`src/rtl/pwm_ramp_controller_pkg.sv`:
```
// Shared types and helpers for the PWM ramp controller: FSM encoding and the
// duty clamp/step arithmetic, done at a fixed wide width to avoid overflow.
package pwm_ramp_controller_pkg;

  typedef enum logic [1:0] {
    StIdle  = 2'd0,
    StApply = 2'd1,
    StRamp  = 2'd2
  } state_e;

  localparam int unsigned CalcW = 32;

  function automatic logic [CalcW-1:0] clamp_duty(input logic [CalcW-1:0] duty,
                                                  input logic [CalcW-1:0] limit);
    return (duty > limit) ? limit : duty;
  endfunction

  // Difference is taken before the add/subtract, so the result lands on the
  // target instead of overshooting it or wrapping below zero.
  function automatic logic [CalcW-1:0] step_toward(input logic [CalcW-1:0] cur,
                                                   input logic [CalcW-1:0] tgt,
                                                   input logic [CalcW-1:0] step);
    logic [CalcW-1:0] res;
    res = cur;
    if (cur < tgt) begin
      res = ((tgt - cur) <= step) ? tgt : (cur + step);
    end else if (cur > tgt) begin
      res = ((cur - tgt) <= step) ? tgt : (cur - step);
    end
    return res;
  endfunction

endpackage

```
`src/rtl/pwm_ramp_controller_tick_gen.sv`:
```
// Prescaler and PWM period counter; both are held at zero while enable is low.
module pwm_tick_gen #(
  parameter int unsigned TICK_DIV = 50,
  parameter int unsigned PERIOD   = 100,
  parameter int unsigned DUTY_W   = 8
) (
  input  logic              clk_50MHz,
  input  logic              rst_n,
  input  logic              enable,
  output logic              tick,
  output logic [DUTY_W-1:0] pcnt,
  output logic              period_start
);

  localparam int unsigned PrescW = $clog2(TICK_DIV);

  logic [PrescW-1:0] presc_q, presc_d;
  logic [DUTY_W-1:0] pcnt_q, pcnt_d;

  always_comb begin
    tick         = enable && (presc_q == PrescW'(TICK_DIV - 1));
    period_start = tick && (pcnt_q == DUTY_W'(PERIOD - 1));

    presc_d = presc_q;
    pcnt_d  = pcnt_q;
    if (!enable) begin
      presc_d = '0;
      pcnt_d  = '0;
    end else begin
      presc_d = tick ? '0 : presc_q + 1'b1;
      if (period_start) begin
        pcnt_d = '0;
      end else if (tick) begin
        pcnt_d = pcnt_q + 1'b1;
      end
    end
  end

  always_ff @(posedge clk_50MHz or negedge rst_n) begin
    if (!rst_n) begin
      presc_q <= '0;
      pcnt_q  <= '0;
    end else begin
      presc_q <= presc_d;
      pcnt_q  <= pcnt_d;
    end
  end

  assign pcnt = pcnt_q;

endmodule

```
`src/rtl/pwm_ramp_controller.sv`:
```
// PWM duty sequencer: accepts target-duty commands and applies them either as
// a single jump or as a bounded ramp, only ever changing duty at period boundaries.
module pwm_ramp_controller
  import pwm_ramp_controller_pkg::*;
#(
  parameter int unsigned TICK_DIV     = 50,
  parameter int unsigned PERIOD       = 100,
  parameter int unsigned DUTY_W       = 8,
  parameter int unsigned STEP         = 1,
  parameter int unsigned STEP_PERIODS = 4
) (
  input  logic              clk_50MHz,
  input  logic              rst_n,
  input  logic              enable,
  input  logic              cmd_valid,
  output logic              cmd_ready,
  input  logic [DUTY_W-1:0] cmd_duty,
  input  logic              cmd_immediate,
  output logic              pwm_out,
  output logic [DUTY_W-1:0] duty_cur,
  output logic              period_start,
  output logic              busy
);

  localparam int unsigned BcntW = $clog2(STEP_PERIODS + 1);

  state_e            state_q, state_d;
  logic [DUTY_W-1:0] target_q, target_d;
  logic [DUTY_W-1:0] duty_q, duty_d;
  logic [BcntW-1:0]  bcnt_q, bcnt_d;
  logic              pwm_q, pwm_d;

  logic              tick;
  logic [DUTY_W-1:0] pcnt;
  logic              boundary;
  logic              accept;
  logic [DUTY_W-1:0] cmd_clamped;

  pwm_tick_gen #(
    .TICK_DIV (TICK_DIV),
    .PERIOD   (PERIOD),
    .DUTY_W   (DUTY_W)
  ) u_tick_gen (
    .clk_50MHz    (clk_50MHz),
    .rst_n        (rst_n),
    .enable       (enable),
    .tick         (tick),
    .pcnt         (pcnt),
    .period_start (period_start)
  );

  assign boundary    = tick && period_start;
  assign accept      = cmd_valid && (state_q == StIdle);
  assign cmd_clamped = DUTY_W'(clamp_duty(CalcW'(cmd_duty), CalcW'(PERIOD)));

  always_comb begin
    state_d  = state_q;
    target_d = target_q;
    duty_d   = duty_q;
    bcnt_d   = bcnt_q;

    unique case (state_q)
      StIdle: begin
        if (accept && (cmd_clamped != duty_q)) begin
          target_d = cmd_clamped;
          bcnt_d   = '0;
          state_d  = cmd_immediate ? StApply : StRamp;
        end
      end
      StApply: begin
        if (boundary) begin
          duty_d  = target_q;
          state_d = StIdle;
        end
      end
      StRamp: begin
        if (duty_q == target_q) begin
          state_d = StIdle;
        end else if (!enable) begin
          // A disabled interval restarts the step spacing from scratch.
          bcnt_d = '0;
        end else if (boundary) begin
          if (bcnt_q == BcntW'(STEP_PERIODS - 1)) begin
            bcnt_d = '0;
            duty_d = DUTY_W'(step_toward(CalcW'(duty_q), CalcW'(target_q), CalcW'(STEP)));
          end else begin
            bcnt_d = bcnt_q + 1'b1;
          end
        end
      end
      default: state_d = StIdle;
    endcase

    pwm_d = enable && (pcnt < duty_q);
  end

  always_ff @(posedge clk_50MHz or negedge rst_n) begin
    if (!rst_n) begin
      state_q  <= StIdle;
      target_q <= '0;
      duty_q   <= '0;
      bcnt_q   <= '0;
      pwm_q    <= 1'b0;
    end else begin
      state_q  <= state_d;
      target_q <= target_d;
      duty_q   <= duty_d;
      bcnt_q   <= bcnt_d;
      pwm_q    <= pwm_d;
    end
  end

  assign pwm_out   = pwm_q;
  assign duty_cur  = duty_q;
  assign busy      = (state_q != StIdle);
  assign cmd_ready = (state_q == StIdle);

endmodule

```
`config.mk`:
```
export PLATFORM = asap7
export DESIGN_NAME = pwm_ramp_controller
export DESIGN_NICKNAME = d
export VERILOG_FILES = /design/src/rtl/pwm_ramp_controller_pkg.sv /design/src/rtl/pwm_ramp_controller_tick_gen.sv /design/src/rtl/pwm_ramp_controller.sv
export SDC_FILE = /design/constraint.sdc
export NUM_CORES = 1
export LEC_CHECK = 0
export BUFFER_PORTS_ARGS = -buffer_cell BUFx2_ASAP7_75t_R
export CAP_MARGIN = 40
export CORE_ASPECT_RATIO = 1.5
export CORE_MARGIN = 1
export CORE_UTILIZATION = 30
export CORNER = BC
export CTS_CLUSTER_SIZE = 12
export DETAILED_ROUTE_END_ITERATION = 8
export PLACE_DENSITY_LB_ADDON = 0.3
export SYNTH_ARGS = -nofsm -noshare
export SYNTH_HDL_FRONTEND = slang
export SYNTH_SLANG_ARGS = --single-unit
```
`constraint.sdc`:
```
# times in ps, capacitances in fF
create_clock -name clk_50MHz -period 335 [get_ports clk_50MHz]
set_clock_uncertainty 10 [all_clocks]
set_input_delay 16.75 -clock clk_50MHz [delete_from_list [all_inputs] [get_ports clk_50MHz]]
set_output_delay 16.75 -clock clk_50MHz [all_outputs]
set_load 2 [all_outputs]
```
After elaboration in Yosys (flattened, before gate mapping) --
Index checks and enable logic that the tools add are counted.
Storage, ports and cells: register bits after elaboration 36, latch bits 0, RAM bits 0, memory bits (read-only) 0, output and inout bits 12, word-level logic and storage cells 78, memories 0
Cells by class: $add $sub $neg 7, $mul 0, divide/modulo/power cells 0, magnitude comparators 6, equal/unequal tests 17, shifts and indexed selects 0, muxes and demuxes 27, bitwise gates (word level) 0, reduce and logical (&&, ||, !) cells 14
Operators with widths (count):
- 2-to-1 mux 8 bit | 13
- less-or-equal comparator 32 x 1 -> 1 bit (second input constant) | 2
- subtractor 8 x 8 -> 9 bit | 2
- adder 8 x 1 -> 8 bit (second input constant) | 2
- < comparator 8 bit | 2
- case mux 8 bit (2 select lines) | 1
- 2-to-1 mux 3 bit | 5
- 2-to-1 mux 6 bit | 2
- inequality test 2 bit (second input constant) | 6
- == test 8 x 7 -> 1 bit (second input constant) | 1
- == test 8 bit | 1
- > comparator 8 x 7 -> 1 bit (second input constant) | 1
- > comparator 8 bit | 1
- 2-to-1 mux 2 bit | 4
- inequality test 8 bit | 1
- subtractor 8 x 1 -> 8 bit (second input constant) | 1
- AND reduction 7 bit | 1
- adder 6 x 1 -> 6 bit (second input constant) | 1
- == test 6 bit (second input constant) | 1
- logical AND 1 bit | 6
- inequality test 3 bit (second input constant) | 2
- case mux 2 bit (3 select lines) | 1
- case mux 3 bit (2 select lines) | 1
- nonzero test 2 bit | 3
- 10 further kinds | 10

Longest topological paths before layout --
Gate-level depths: netlist of the first run.
depth after elaboration 10, mapped depth 13, depth with buffers taken out 12

By module --
A second synthesis of the first run with hierarchy kept.
Second synthesis, totals: cell total of the unflattened synthesis 387, area total of the unflattened synthesis 48.858 µm²
Modules (own cells, without submodules):
- pwm_ramp_controller | times used 1, cells each 310, area each 37.835 µm², seq. area each 7.961 µm²
- pwm_tick_gen | times used 1, cells each 77, area each 11.022 µm², seq. area each 5.307 µm²

Worst setup path after synthesis of the first run --
No wires, ideal clock.
path type register to register, start reg duty_q[0] (netlist: duty_cur[0]), end reg duty_q[3] (netlist: duty_cur[3]), setup time 14.7 ps, data arrival time 306.3 ps, required time 310.3 ps, slack 4.0 ps, cell stages (with the launch flop) 14, buffers on the path 2, period minus slack after synthesis 331.0 ps, cells stage by stage DFFASRHQNx1 -> BUFx3 -> INVx1 -> NAND2x1 -> FAx1 -> MAJx2 -> MAJx2 -> XOR2x1 -> AND5x1 -> AND4x2 -> BUFx6f -> AND2x2 -> OA21x2 -> OA31x2
On the way: cells in the longest elaborated chain, start to end 10
RTL lines:
- from (decl) | line pwm_ramp_controller.sv:29 | logic [DUTY_W-1:0] duty_q, duty_d;
- from (signal assigned) | line pwm_ramp_controller.sv:107 | duty_q <= duty_d;
- subtractor 8 x 8 -> 9 bit | line pwm_ramp_controller_pkg.sv:28 | res = ((cur - tgt) <= step) ? tgt : (cur - step);
- less-or-equal comparator 32 x 1 -> 1 bit | line pwm_ramp_controller_pkg.sv:28
- 2-to-1 mux 8 bit | line pwm_ramp_controller_pkg.sv:28
- 2-to-1 mux 8 bit | line pwm_ramp_controller_pkg.sv:27 | end else if (cur > tgt) begin
- 2-to-1 mux 8 bit | line pwm_ramp_controller_pkg.sv:25 | if (cur < tgt) begin
- 2-to-1 mux 8 bit | line pwm_ramp_controller.sv:83 | if (bcnt_q == BcntW'(STEP_PERIODS - 1)) begin
- 2-to-1 mux 8 bit | line pwm_ramp_controller.sv:82 | end else if (boundary) begin
- 2-to-1 mux 8 bit | line pwm_ramp_controller.sv:79 | end else if (!enable) begin
- 2-to-1 mux 8 bit | line pwm_ramp_controller.sv:77 | if (duty_q == target_q) begin
- case mux 8 bit (2 select lines) | line pwm_ramp_controller.sv:62 | unique case (state_q)
Parallel ways exist; a longest one is shown, timed or not. The select of a mux whose other input is x is not followed. A chain may end at the register's enable or synchronous reset.

Worst setup path after layout of the first run --
start reg duty_q[2] (netlist: duty_cur[2]), end reg duty_q[1] (netlist: duty_cur[1])
Same word-level chain as after synthesis.

==> impl_metrics.json, run 1 <==
{
  "status": "complete, no violations",
  "start_kind": "register",
  "critical_path.endpoint_type": "register",
  "cts_tree": "built",
  "place_hpwl_microns": 877,
  "n_antenna_cell": 0,
  "clock_latency_ps": 43,
  "async_flop_share_pct": 100,
  "crit_path_max_incr_delay_ps": 76,
  "path_cells": "INVx5, MAJx2, MAJx2, XOR2x1, AND5x1, AND4x2, OR2x2, OA211x2, AO31x2",
  "cts_buffers": 5,
  "final_nets": 466,
  "ff2ff_setup_slack_ps": 9,
  "tightestPinTransition_ps": 87.0,
  "vdd_drop_max_uv": 2270,
  "setup_tns_ps": 0,
  "track_usage_pct": 6.55,
  "routedWlPerCell_microns": 2.03,
  "syn-mean-instance-area_sq_um": 0.131,
  "hold_path_class": "input pin to register",
  "cts_hold_buf": 20,
  "vias": 3656,
  "htreeDepth": 2,
  "cts_resized": 0,
  "num_rows": 57,
  "power_density_nw_per_um2": 4750,
  "post-route-min-period_ps": 326,
  "die_h_microns": 17.5,
  "yosys_warnings": 1,
  "wirelength_microns": 1150,
  "synth.area.top_cells": "DFFASRHQNx1 (28%), XNOR2x2 (7.0%), NAND2x1 (6.2%)",
  "fmax_mhz": 3070,
  "drive_above_1_share_pct": 44.2,
  "syn_inst": 366,
  "hold_viol": 0,
  "cap_violations": 0,
  "p_total_uw": 269,
  "detail_route.first_pass.iterations": 4,
  "first_global_vias": 3577,
  "final_area_sq_um": 56.5,
  "leakage_uw": 0.0367,
  "clk_pin_slew_ps": 19,
  "root_buffer": "BUFx4",
  "rsz0062_at_grt": "false",
  "vias_per_cell": 6.46,
  "crit_top_cell": "MAJx2",
  "slew_viol_final": 0,
  "syn_to_final_growth_pct": 17.5,
  "drc": 0,
  "dr_wl_m4_microns": 77,
  "criticalPathCategory": "register to register",
  "cp.arrival_ps": 345,
  "initialDrtViolationCount": 62,
  "relSlewSlack_pct": 72.8,
  "wl_m2_microns": 366,
  "fp.coreArea_sq_um": 158,
  "grt_overflow": 0,
  "timing.final.crit_share_pct": 97.3,
  "antenna_left": 0,
  "grt_pass1_wl_microns": 1780,
  "syn_area_sq_um": 48.1,
  "slowest_stage": "DFFASRHQNx1",
  "die_w_microns": 12.3,
  "synthFlopType": "DFFASRHQNx1",
  "yosysUniqueCellTypes": 47,
  "yosysSeqAreaShare_pct": 27.6,
  "synth_top_area_cell": "DFFASRHQNx1",
  "cts.path.max_buffers": 2,
  "grt_max_degree": 20,
  "fin_util_pct": 35.8,
  "dp.cells": 538,
  "wl_m3_microns": 650,
  "setup_viol": 0,
  "portBuffers": 24,
  "placed_area_sq_um": 54.3,
  "synthDominantCellAreaShare_pct": 27.6,
  "cp_max_fo": 15,
  "io-pin-count": 25,
  "cp_data_required_time_ps": 354,
  "gp_congestion": 0.588,
  "dieArea_sq_um": 216,
  "start_util_pct": 30.4,
  "stdcell_count": 566,
  "synth_seq_cells": 35,
  "cts.sink_count": 35,
  "post-cts-setup-buffer-count": 0
}
==> worst max-delay path: cells and delay by family, from the launching register on <==
kind | cells | cell delay [ps]
buf+inv | 1 | 22
xor+xnor | 1 | 16
simple gates | 3 | 99
compound gates | 2 | 35
fa+ha+maj | 2 | 45
flops | 1 | 76
==> metrics by stage <==
stage	hold slack, ps	setup WS, ps
after floorplan	-10.2	4.00
after global placement	15.6	13.6
after detailed placement	16.0	14.4
after CTS	1.03	12.1
after global routing	2.52	4.45
final	1.57	9.10
==> sequential cells by signal, indices dropped and copies added, names as in the netlist <==
signal	flops
target_q	7
u_tick_gen.pcnt	8
pwm_out	1
state_q	2
bcnt_q	3
duty_cur	8
u_tick_gen.presc_q	6
==> layout by cell type, fill, tap and decap left out, types with 17 or more instances in the layout <==
cell         count
BUFx2           44
DFFASRHQNx1     35
TIEHIx1         35
NAND2x1         34
AND2x2          32
INVx1           24
XNOR2x2         21
AO21x1          18
BUFx3           18
OA21x2          17
==> routing by layer <==
metal  track usage (%)  up-vias  share of wire (%)
M4                1.14       44                6.7
M3                15.5      205                 57
M1                   -     1395                  -
M5                2.53        0                4.7
M6                   0        0                  0
M7                   0        -                  0
M2                12.3     2012                 32
==> logic make-up after synthesis <==
logic type               Yosys count  synth area share, %
AND/OR/NAND/NOR                  147                 28.0
other                              1               0.0910
adder cells (fa/ha/maj)            9                 2.76
buffers and inverters             52                 7.79
AO/OA/AOI/OAI                     88                 22.2
XOR/XNOR                          34                 11.5
flip-flops                        35                 27.6
==> cells in the mapped netlist (4+ instances only) <==
library cell,count
DFFASRHQNx1,35
NAND2x1,34
AND2x2,32
INVx1,24
XNOR2x2,21
AO21x1,18
OA21x2,17
AND3x1,16
NOR2x1,14
OR3x1,14
OR4x1,13
OR2x2,11
OA211x2,10
OAI21x1,10
XOR2x2,8
MAJx2,7
AOI21x1,6
BUFx2,6
BUFx3,6
BUFx6f,6
INVx2,6
AO22x1,5
AO32x1,5
AND4x1,4
AO221x1,4
XNOR2x1,4
==> final cells by class <==
class	count	area (sq um)
fill	809	101
multi-input combinational	278	31.0
sequential	35	13.3
timing repair buffer	63	4.93
tap	114	3.32
inverter	33	1.65
tie	35	1.53
clock buffer	5	0.510
clock inverter	3	0.277
==> where the power goes <==
| group | leakage (uW) | switching, uW | internal (uW) |
|---|---|---|---|
| sequential | 0.00383 | 7.13 | 110 |
| combinational | 0.0323 | 22.3 | 21.0 |
| clock | 0.000593 | 65.9 | 42.1 |
| total | 0.0367 | 95.3 | 173 |
==> worst paths after layout <==
path	end	depth (start not counted)	start
max in group asynchronous	bcnt_q[1]$_DFFE_PN0P_	5	rst_n
min in group asynchronous	u_tick_gen.pcnt[3]$_DFFE_PN0P_	4	rst_n
max	duty_cur[1]$_DFFE_PN0P_	9	duty_cur[2]$_DFFE_PN0P_
min reg2reg	bcnt_q[2]$_DFFE_PN0P_	2	bcnt_q[2]$_DFFE_PN0P_
max reg2reg	duty_cur[1]$_DFFE_PN0P_	9	duty_cur[2]$_DFFE_PN0P_
min	target_q[1]$_DFFE_PN0P_	5	cmd_duty[1]
Note: power is estimated with default switching activity, not from simulation.
==> run 2: changes to the inputs <==
==> constraint.sdc (replaced) <==
# times in ps, capacitances in fF
create_clock -name clk_50MHz -period 415 [get_ports clk_50MHz]
set_clock_uncertainty 10 [all_clocks]
set_input_delay 20.75 -clock clk_50MHz [delete_from_list [all_inputs] [get_ports clk_50MHz]]
set_output_delay 20.75 -clock clk_50MHz [all_outputs]
set_load 2 [all_outputs]
==> impl_metrics.json, run 2 (synthesized netlist as in run 1, its figures left out) <==
{
  "status": "complete, no violations",
  "criticalPathCategory": "register to register",
  "vias": 3618,
  "grt_overflow": 0,
  "first_global_vias": 3465,
  "mostFrequentLayoutCells": "BUFx2 (39), DFFASRHQNx1 (35), TIEHIx1 (35)",
  "htreeDepth": 2,
  "post-cts-setup-buffer-count": 0,
  "rsz0062_at_grt": "false",
  "place_hpwl_microns": 833,
  "worst_r2r_endpoint": "duty_cur[1]$_DFFE_PN0P_",
  "slowest_stage": "DFFASRHQNx1",
  "detail_route.first_pass.iterations": 4,
  "portBuffers": 24,
  "track_usage_pct": 6.30,
  "cts.sink_count": 35,
  "placed_area_sq_um": 53.0,
  "critical_path.endpoint": "duty_cur[1]$_DFFE_PN0P_",
  "cts.path.max_buffers": 2,
  "io-pin-count": 25,
  "dr_wl_m4_microns": 58,
  "setup_viol": 0,
  "grt_max_degree": 30,
  "fmax_mhz": 2860,
  "ff2ff_path_depth": 12,
  "gp_congestion": 0.591,
  "clk_pin_slew_ps": 20,
  "die_h_microns": 17.5,
  "tightestPinTransition_ps": 103,
  "final_area_sq_um": 54.9,
  "final_nets": 447,
  "drive_above_1_share_pct": 41.8,
  "ff2ff_setup_slack_ps": 66,
  "vdd_drop_max_uv": 1770,
  "cp_data_required_time_ps": 446,
  "cp.arrival_ps": 380,
  "wl_m2_microns": 381,
  "start_kind": "register",
  "num_rows": 57,
  "grt_pass1_wl_microns": 1730,
  "slew_viol_final": 0,
  "cts_resized": 0,
  "crit_path_max_incr_delay_ps": 56,
  "final_common_cell": "BUFx2",
  "drc": 0,
  "dieArea_sq_um": 216,
  "critical_path.endpoint_type": "register",
  "start_util_pct": 30.4,
  "leakage_uw": 0.0345,
  "initialDrtViolationCount": 101,
  "cts_buffers": 5,
  "routedWlPerCell_microns": 2.01,
  "clock_latency_ps": 43,
  "crit_top_cell": "OA211x2",
  "fp.coreArea_sq_um": 158,
  "root_buffer": "BUFx4",
  "hold_path_class": "input pin to register",
  "cp_max_fo": 13,
  "n_antenna_cell": 0,
  "wirelength_microns": 1100,
  "cap_violations": 0,
  "die_w_microns": 12.3,
  "rr_startpoint": "target_q[0]$_DFFE_PN0P_",
  "cts_hold_buf": 15,
  "setup_tns_ps": 0,
  "antenna_left": 0,
  "wl_m3_microns": 609,
  "path_cells": "INVx1, NAND2x1, FAx1, NOR2x1, AO221x1, AND2x2, XNOR2x1, OA211x2, OA211x2, OR4x1, OA211x2, AO31x2",
  "relSlewSlack_pct": 67.8,
  "syn_to_final_growth_pct": 14.1,
  "cts_tree": "built",
  "setup.worst_path.start": "target_q[0]$_DFFE_PN0P_",
  "vias_per_cell": 6.61,
  "hold_viol": 0,
  "power_density_nw_per_um2": 3950,
  "timing.final.crit_share_pct": 84.2,
  "post-route-min-period_ps": 349
}
run 2: cell count changes in the layout (fill, tap and decap cells not counted):
cell	delta
BUFx3	-13
BUFx6f	-1
BUFx2	-5
run 2: report_power, final:
part,internal (uW),total (uW),switching [uW]
Clock,34.0,87.8,53.8
Combinational,16.2,33.8,17.6
Sequential,88.9,94.8,5.84
Total,139,216,77.3
run 2: cell type report:
class / instances / area (sq um)
multi-input combinational: 278 / 31.0
tie: 35 / 1.53
sequential: 35 / 13.3
clock inverter: 3 / 0.277
inverter: 33 / 1.65
timing repair buffer: 44 / 3.28
tap: 114 / 3.32
fill: 808 / 103
clock buffer: 5 / 0.510
run 2: metrics by stage:
stage               setup slack [ps]  power, uW  util [%]  hold slack (ps)  std cells
finish                          65.7        216      34.7             2.10        547
global route                    59.1        225      34.7             1.20        547
global placement                76.1        128      33.5             19.6        524
detailed placement              71.3        128      33.5             19.9        524
CTS                             68.7        220      34.7            0.582        547
floorplan                       84.0        120         -            -6.15        400
run 2: metal layers:
layer  vias up  GRT usage (%)  part of all wire (%)
M1        1358              -                     -
M2        2039           12.4                    35
M3         180           14.3                    55
M4          41           1.08                   5.3
M5           0           2.66                   4.5
M6           0              0                     0
M7           -              0                     0
run 2: worst min path at each step:
| stage | startpoint | endpoint | depth (start not counted) |
|---|---|---|---|
| finish | enable | u_tick_gen.presc_q[2]$_DFF_PN0_ | 3 |
| floorplan | rst_n | bcnt_q[0]$_DFFE_PN0P_ | 0 |
| global placement | cmd_immediate | state_q[1]$_DFFE_PN0P_ | 2 |
| global route | enable | u_tick_gen.presc_q[2]$_DFF_PN0_ | 3 |
| detailed placement | cmd_immediate | state_q[1]$_DFFE_PN0P_ | 2 |
| CTS | enable | u_tick_gen.presc_q[2]$_DFF_PN0_ | 3 |
run 2: worst max-delay path: cells and delay by family, from the launching register on:
family / cells / cell delay (ps)
buf+inv: 1 / 22
compound gates: 5 / 140
simple gates: 4 / 70
xor+xnor: 1 / 14
flops: 1 / 56
fa+ha+maj: 1 / 31
